--- src/rtl/five_bit_lock.sv ---
// rtl/five_bit_lock.sv - serial combination lock with overlapping (KMP) match detection
module five_bit_lock #(
    parameter logic [4:0] CODE     = 5'b11100,
    parameter int         CODE_LEN = 5
) (
    input  logic clk,
    input  logic reset,
    input  logic a,
    output logic l
);

    // State value = number of leading CODE bits matched; CODE_LEN means UNLOCK.
    localparam int SW = $clog2(CODE_LEN + 1);
    typedef logic [SW-1:0] state_t;

    localparam state_t MATCH0 = '0;
    localparam state_t UNLOCK = state_t'(CODE_LEN);

    // Bit i of the combination in entry order (i = 0 is entered first).
    function automatic logic code_bit(input int i);
        logic [CODE_LEN-1:0] v;
        v = CODE[CODE_LEN-1:0] >> (CODE_LEN - 1 - i);
        return v[0];
    endfunction

    // Longest CODE prefix that is a suffix of (first k CODE bits, then b).
    function automatic int kmp_next(input int k, input logic b);
        int   best;
        int   p;
        logic ok;
        logic cb;
        best = 0;
        for (int j = 1; j <= CODE_LEN; j++) begin
            if (j <= k + 1) begin
                ok = 1'b1;
                for (int i = 0; i < CODE_LEN; i++) begin
                    if (i < j) begin
                        p  = k + 1 - j + i;
                        cb = (p < k) ? code_bit(p) : b;
                        if (cb != code_bit(i)) begin
                            ok = 1'b0;
                        end
                    end
                end
                if (ok) begin
                    best = j;
                end
            end
        end
        return best;
    endfunction

    state_t next_on0 [CODE_LEN+1];
    state_t next_on1 [CODE_LEN+1];

    // Fallback table folds to constants at elaboration.
    for (genvar k = 0; k <= CODE_LEN; k++) begin : g_tab
        assign next_on0[k] = state_t'(kmp_next(k, 1'b0));
        assign next_on1[k] = state_t'(kmp_next(k, 1'b1));
    end

    state_t state_q, state_d;
    logic   l_q, l_d;

    // Next-state: follow the fallback table; unreachable encodings recover to MATCH0.
    always_comb begin
        state_d = MATCH0;
        l_d     = 1'b0;
        if (state_q <= UNLOCK) begin
            state_d = a ? next_on1[state_q] : next_on0[state_q];
        end
        l_d = (state_d == UNLOCK);
    end

    // State and unlock flag registers; reset clears progress immediately.
    always_ff @(posedge clk or negedge reset) begin
        if (!reset) begin
            state_q <= MATCH0;
            l_q     <= 1'b0;
        end else begin
            state_q <= state_d;
            l_q     <= l_d;
        end
    end

    assign l = l_q;

endmodule

--- config.mk ---
export PLATFORM = asap7
export DESIGN_NAME = five_bit_lock
export DESIGN_NICKNAME = d
export VERILOG_FILES = /design/src/rtl/five_bit_lock.sv
export SDC_FILE = /design/constraint.sdc
export NUM_CORES = 1
export LEC_CHECK = 0
export BUFFER_PORTS_ARGS = -buffer_cell BUFx2_ASAP7_75t_R
export CAP_MARGIN = 20
export CORE_AREA = 0.8 0.8 4.9 5.1
export CORNER = BC
export DETAILED_ROUTE_END_ITERATION = 6
export DIE_AREA = 0 0 5.7 5.9
export PLACE_DENSITY = 0.44
export SYNTH_ARGS = -nofsm -noshare
export SYNTH_HDL_FRONTEND = slang
export SYNTH_SLANG_ARGS = --single-unit
--- constraint.sdc ---
# times in ps, capacitances in fF
create_clock -name clk -period 200 [get_ports clk]
set_input_delay 30 -clock clk [delete_from_list [all_inputs] [get_ports clk]]
set_output_delay 30 -clock clk [all_outputs]
set_load 5 [all_outputs]
Yosys cells after proc, flatten, opt, wreduce, memory -nomap -nowiden:

Memory sizes are Yosys's and may differ from the RTL's.
Cells that the tools add are included.

* bits in registers: 4
* ROM bits: 48
* input port bits: 3
* output and inout port bits: 1
* word-level logic and storage cells: 14
* memories: 2

Memories
* (no name shown): words 8, bits a word 3, rd ports 1, clocked after Yosys merged registers in 0, wr ports 0, line 70 `state_d = a ? next_on1[state_q] : next_on0[state_q];`
* (no name shown): words 8, bits a word 3, rd ports 1, clocked after Yosys merged registers in 0, wr ports 0, line 70

* magnitude comparators: 2
* eq/ne operators: 1
* multiplexer cells: 6
* bitwise gates (word level): 1

Operators by type and width (number)
* $mux 3: 6
* $ge 4x4->1 const B: 1
* $not 3->4: 1
* $eq 3x3->1 const B: 1
* $le 3x3->1 const B: 1

Depth between registers and ports, before layout:

Gate-level depths: netlist of the first run.

* depth after elaboration: 7
* depth in mapped cells: 3
* mapped depth without buffers: 3

Worst setup path before layout of the first run:

OpenSTA, ideal clock, no wires.

* path type: reg2reg
* start: register state_q[0]
* end: register l_q, in the netlist l
* setup time: 14.6 ps
* arrival time: 86.1 ps
* required time: 185.4 ps
* setup slack: 99.3 ps
* stages on the path, launching flop included: 4
* period minus slack after synthesis: 100.7 ps
* path through: DFFASRHQNx1 -> NAND2x1 -> OR3x1 -> INVx2

* cells in the longest elaborated chain, start to end: 7

RTL lines
* start, declared: line 62 `state_t state_q, state_d;`
* start signal, assigned: line 81 `state_q <= state_d;`
* $not 3->4 (not written as such): line 70
* $mem_v2 8x3
* $mux 3 (not written as such) (2 in a row): line 70
* $mux 3: line 70
* $mux 3 (*): line 69 `if (state_q <= UNLOCK) begin`
* $eq 3x3->1 (*): line 72 `l_d = (state_d == UNLOCK);`
* net l_d: line 63 `logic l_q, l_d;`
* end signal, assigned: line 82 `l_q <= l_d;`
* end, declared: line 63

The timed path passes the listed nets; every way through them passes the cells marked *. The select of a mux whose other input is x is not followed.

Worst setup path after layout of the first run:

* start: register l_q, in the netlist l
* end: output port l

RTL lines
* end, declared: line 9 `output logic l`

No word-level cell between the ends.

==> summary.md, run 1 <==
| Metric | Value |
|---|---|
| Status | finished, final reports clean |
| Post-cts gate resize count | 0 |
| Initial DRT Pass Iterations | 1 |
| Largest net degree at the start of global routing | 6 |
| Number of routed nets with antenna violations | 0 |
| Iteration-0 DRC Markers | 0 |
| Clock-pin slew of the registers on the worst-case setup and hold paths | just over 7 ps |
| Seq/Total Area, Yosys | 0.568 |
| Clock latency at the later pin of the worst-skew pair | between 20 and 30 ps |
| Number of ports placed on the die boundary | 4 |
| DRC | 0 |
| Area of the die | 33.6 µm² |
| Initial core utilization | 0.163 |
| Avg Synthesized Cell Area | around 0.15 µm² |
| Total number of vias | roughly 200 |
| Slack of the worst reg-to-reg path | 94 ps |
| Total number of nets in the final design | 33 |
| P&R area growth vs syn | 56.8% |
| Fraction of synthesized cell area in xor and xnor cells | 0 |
| CTS H-tree lvls | 1 |
| First-pass GRT wire length | 79 µm |
| Die Y | 5.90 µm |
| CP Data Arrival Time | just under 90 ps |
| Setup violation total in the final timing report | 0 |
| Max-cap violations | 0 |
| Post-synthesis simple-gate area fraction | 0.164 |
| Beginning of the worst register-to-register path | state_q[0] |
| Worst VDD drop | between 2 and 2.5 mV |
| Slew @ Worst Pin | approximately 38 ps |
| Fraction of layout cells with a size suffix above 1 | 0.464 |
| Highest Clock Rate | 8.39 GHz |
| Depth of the worst register-to-register path | 3 |
| Placed wire-length estimate after detailed placement | 34.2 µm |
| P per Cell Area | ~19000 nW/µm² |
| Clock Path Buffers | 2 |
| Wirelength, routed | ~40 µm |
| Kind of end point of the critical path | primary output |
| Total routing resource utilization after global routing | 0.0204 |
| Clock root buffer | BUFx2_ASAP7_75t_R |
| Number of buffers inserted by hold repair at cts | 1 |
| Fin Setup TNS | 0 ps |
| Detailed-routed wire length on M3 | 16 µm |
| Dominant combinational cell family by area after synthesis | compound AO/OA/AOI/OAI gates |
| Leading cell types in the layout, fill and taps excluded | BUFx2_ASAP7_75t_R, DFFASRHQNx1_ASAP7_75t_R, TIEHIx1_ASAP7_75t_R |
| Number of cells produced by synthesis | 18 |
| RSZ-0062 raised after global routing | false |
| Number of distinct standard cells referenced by the synthesized netlist | 11 |
| #FFs+latches synth | 4 |
| Via count of the first global-routing pass | 191 |
| CTS tree | built |
| Via count normalized by instance count | around 3.4 |
| Syn. warnings | 1 |
| Leakage power of the design | 1.49 nW |
| Critical Path RT | between 150 and 200 ps |
| Crit path max-delay family | flip-flops |
| Relative slew margins | 0.883 |
| CP Cell Sequence | INVx1 > BUFx2 |
| WHS | 10.8 ps |
| Total global routing overflow | 0 |
| Post-synthesis adder-cell area fraction | 0 |
| Fillers | 90 |
| Max stage delay cell, worst path | DFFASRHQNx1_ASAP7_75t_R |
| Routability congestion estimate from global placement | between 0.4 and 0.5 |
| Crit Path Max Fanout | 1 |
| Placement row count | 15 |
| Clock sink count | 4 |
| Setup Skew | 0.872 ps |
| Final antenna diode count | 0 |
| Critical path buffer and inverter count | 2 |
| Port Buffer Count | 3 |
| Most frequent standard cell in the layout excluding fill and tap cells | BUFx2_ASAP7_75t_R |
| Largest stage delay on the critical path | between 30 and 40 ps |
| Shortest clock period the worst path allows after layout | about 120 ps |
| Wl on M2 | about 16 µm |
| Tcrit/Tclk final | 0.596 |
| Post-Syn Area | 2.67 µm² |
| Pins Over Slew Limit | 0 |
| Top sig layer | M5 |
| Number of buffers added by the clock tree synthesis step | 3 |
| Hold violation count in the final report | 0 |
| Path type of the worst min-delay path | in -> async |
| Post-CTS setup repair buffer count | 0 |
| M4 routed wirelength | 4 µm |
| Start-to-end type of the worst setup path | reg -> out |
| Launching element type of the critical path | flip-flop |
| Post-detailed-route wirelength per cell | 0.690 µm |
| Die X-Extent | between 5 and 6 µm |
| Reg-to-reg endpoint | l |
| Complex-gate fraction of the synthesized area | 0.175 |
| Standard cell core area | 16.4 µm² |
metrics by stage:
step	cells	worst slack [ps]	area [µm²]	power (mW)	utilization
after CTS	58	79.8	4.18	0.0809	0.255
after floorplan	21	99.3	2.80	0.0451	-
after global routing	58	76.6	4.18	0.0850	0.255
final	58	80.8	4.18	0.0801	0.255
after detailed placement	54	95.6	3.89	0.0485	0.237
after global placement	54	96.2	3.89	0.0482	0.237
area by class of cell:
type / instances / area (µm²) / area share
clock buffer: 3 / 0.219 / 0.0523
inverter: 4 / 0.204 / 0.0488
multi-input combinational: 9 / 0.904 / 0.216
sequential: 4 / 1.52 / 0.362
tap: 30 / 0.875 / 0.209
tie: 4 / 0.175 / 0.0418
timing repair buffer: 4 / 0.292 / 0.0697
Yosys cell counts:
library cell | number | share of area
DFFASRHQNx1_ASAP7_75t_R | 4 | 0.57
INVx1_ASAP7_75t_R | 2 | 0.033
INVx2_ASAP7_75t_R | 2 | 0.044
OA21x2_ASAP7_75t_R | 2 | 0.077
OR3x1_ASAP7_75t_R | 2 | 0.066
AND3x1_ASAP7_75t_R | 1 | 0.033
AOI21x1_ASAP7_75t_R | 1 | 0.044
NAND2x1_ASAP7_75t_R | 1 | 0.033
OA22x2_ASAP7_75t_R | 1 | 0.055
OR2x2_ASAP7_75t_R | 1 | 0.033
TIEHIx1_ASAP7_75t_R | 1 | 0.016
routing by layer:
layer | GRT usage | vias up
M7 | 0 | -
M6 | 0 | 0
M5 | 0.0184 | 0
M4 | 0.0148 | 5
M3 | 0.0316 | 13
M2 | 0.0379 | 105
M1 | - | 73
sequential cells by signal, summed over array words and instances, names as in the netlist:
name / cells
state_q: 3
l: 1
worst register-to-register path: stages (launching register included):
cell and delay (ps):
DFFASRHQNx1_ASAP7_75t_R 48, NAND2x1_ASAP7_75t_R 13, OR3x1_ASAP7_75t_R 24, INVx2_ASAP7_75t_R 6
worst max path at each step:
stage,slack [ps],startpoint,end,cells past startpoint
3_3_place_gp,96,state_q[2],state_q[2],3
6_report,81,l,l,2
5_1_grt,77,l,l,2
3_5_place_dp,96,state_q[2],state_q[2],3
2_1_floorplan,99,state_q[0],l,3
4_1_cts,80,l,l,2
where the power goes:
group	total (mW)	switching (mW)	leakage (nW)	internal, mW
Clock	0.0315	0.0117	0.130	0.0197
Combinational	0.0166	0.00764	0.940	0.00896
Sequential	0.0320	0.00522	0.424	0.0268
cell families (layout without fill, tap and decap cells):
logic type	count (synthesis)	count (layout)
AOI/OAI and AO/OA	4	4
buffers and inverters	4	11
other	1	4
and+or+nand+nor	5	5
DFF	4	4
Note: power is estimated with default switching activity, not from simulation.
==> run 2, diff against run 1 <==
==> constraint.sdc (replaced) <==
# times in ps, capacitances in fF
create_clock -name clk -period 115 [get_ports clk]
set_input_delay 17.25 -clock clk [delete_from_list [all_inputs] [get_ports clk]]
set_output_delay 17.25 -clock clk [all_outputs]
set_load 5 [all_outputs]
==> summary.md, run 2 (same netlist as run 1, synthesis figures left out) <==
| Metric | Value |
|---|---|
| Status | finished, final reports clean |
| Final antenna diode count | 0 |
| M2 routing resource usage after global routing | 0.0314 |
| Pins Over Slew Limit | 0 |
| Relative slew margins | 0.887 |
| Initial DRT Pass Iterations | 2 |
| WHS | approximately 2.1 ps |
| Slack of the worst reg-to-reg path | about 9.7 ps |
| Post-cts gate resize count | 0 |
| P per Cell Area | 32900 nW/µm² |
| Clock-pin slew of the registers on the worst-case setup and hold paths | 7 ps |
| CP Data Arrival Time | ~89 ps |
| Crit path from | l |
| Most frequent standard cell in the layout excluding fill and tap cells | BUFx2_ASAP7_75t_R |
| Leading cell types in the layout, fill and taps excluded | BUFx2_ASAP7_75t_R, DFFASRHQNx1_ASAP7_75t_R, TIEHIx1_ASAP7_75t_R |
| Highest Clock Rate | about 9.4 GHz |
| Total routing resource utilization after global routing | 0.0197 |
| Critical Path RT | roughly 98 ps |
| Placement row count | 15 |
| Largest net degree at the start of global routing | 6 |
| Area of the die | 33.6 µm² |
| Slew @ Worst Pin | 36.3 ps |
| Clock Path Buffers | 2 |
| Reg-to-reg endpoint | l |
| Routability congestion estimate from global placement | between 0.4 and 0.5 |
| Worst VDD drop | between 4 and 5 mV |
| Area taken by flip-flops and latches | between 1.5 and 2 µm² |
| Clock latency at the later pin of the worst-skew pair | roughly 25 ps |
| Crit Path Max Fanout | 1 |
| Max-cap violations | 0 |
| Wirelength, routed | 39 µm |
| Fin Setup TNS | 0 ps |
| Total number of vias | between 150 and 200 |
| Kind of end point of the critical path | primary output |
| First-pass GRT wire length | around 74 µm |
| Least setup slack across all paths after layout | about 8.8 ps |
| Register bank with the most flops | state_q |
| DP Worst Slack | between 10 and 15 ps |
| Beginning of the worst register-to-register path | state_q[1] |
| Hold violation count in the final report | 0 |
| CTS tree | built |
| Iteration-0 DRC Markers | 1 |
| Final design utilization | 0.260 |
| Total number of nets in the final design | 34 |
| Multi-input combinational cell area | around 0.9 µm² |
| Die Y | around 5.9 µm |
| Via count normalized by instance count | ~3.1 |
| Number of buffers added by the clock tree synthesis step | 3 |
| Number of routed nets with antenna violations | 0 |
| Instance count along the most critical hold path | 2 |
| M4 global-route usage | 0.00862 |
| Clock root buffer | BUFx2_ASAP7_75t_R |
| Via count of the first global-routing pass | between 150 and 200 |
| Path type of the worst min-delay path | in -> reg |
| Peak-usage layer in the global routing report | M3 |
| Tcrit/Tclk final | 0.923 |
| Placed wire-length estimate after detailed placement | between 30 and 40 µm |
| Post-detailed-route wirelength per cell | between 0.6 and 0.7 µm |
| Start-to-end type of the worst setup path | reg -> out |
| Die X-Extent | around 5.7 µm |
| Number of ports placed on the die boundary | 4 |
| RSZ-0062 raised after global routing | false |
| P&R area growth vs syn | 59.6% |
| Critical Path Sink | l |
| Fillers | 88 |
| Setup violation total in the final timing report | 0 |
| Clock sink count | 4 |
| Number of flip-flops under the largest register name | 3 |
| Shortest clock period the worst path allows after layout | 106 ps |
| Launching element type of the critical path | flip-flop |
| Setup Skew | between 0.8 and 0.9 ps |
| Port Buffer Count | 3 |
| Depth of the worst register-to-register path | 3 |
| Leakage power of the design | ~1.5 nW |
| Fraction of layout cells with a size suffix above 1 | 0.483 |
| Standard cell core area | ~16 µm² |
| DRC | 0 |
| Initial core utilization | 0.163 |
| CTS H-tree lvls | 1 |
| M3 track demand over resource in global routing | 0.0325 |
| Total global routing overflow | 0 |
-- run 2: cell types whose count changed in the layout (fill, tap and decap cells not counted), sizes merged --
| cell | delta |
|---|---|
| BUF | +1 |
-- run 2: layout make-up --
cell class | instances | area share
sequential | 4 | 0.356
tap | 30 | 0.205
clock buffer | 3 | 0.0514
tie | 4 | 0.0411
inverter | 4 | 0.0479
multi-input combinational | 9 | 0.212
timing repair buffer | 5 | 0.0856
-- run 2: critical path: stages, from the launching register on --
cell and delay (ps):
DFFASRHQNx1_ASAP7_75t_R 37, INVx1_ASAP7_75t_R 7, BUFx2_ASAP7_75t_R 19
-- run 2: metrics by stage --
step / power, mW / cell area, µm² / std cells
6_report: 0.140 / 4.26 / 59
5_1_grt: 0.149 / 4.26 / 59
4_1_cts: 0.141 / 4.26 / 59
3_5_place_dp: 0.0845 / 3.89 / 54
3_3_place_gp: 0.0839 / 3.89 / 54
2_1_floorplan: 0.0785 / 2.80 / 21
-- run 2: report_power, final --
| part | internal [mW] | switching (mW) | total, mW |
|---|---|---|---|
| Sequential | 0.0466 | 0.00892 | 0.0556 |
| Clock | 0.0343 | 0.0204 | 0.0547 |
| Combinational | 0.0161 | 0.0137 | 0.0298 |
| Total | 0.0971 | 0.0430 | 0.140 |
-- run 2: how the worst min path moves through the flow --
stage               startpoint    endpoint  slack (ps)
finish                       a  state_q[2]           2
global route                 a  state_q[2]           1
CTS                          a  state_q[2]           2
detailed placement       reset  state_q[0]          16
global placement         reset  state_q[1]          16
floorplan                reset           l         0.3
-- run 2: timing repair --
item                      4_1_cts  5_1_grt
hold buffers                    2        0
hold endpoints to repair        4        0
setup buffers                   0        0
-- run 2: layer usage --
metal | routed length, µm | part of all wire
M2 | 16 | 0.41
M3 | 18 | 0.46
M4 | 0 | 0
M5 | 3 | 0.077
M6 | 0 | 0
M7 | 0 | 0
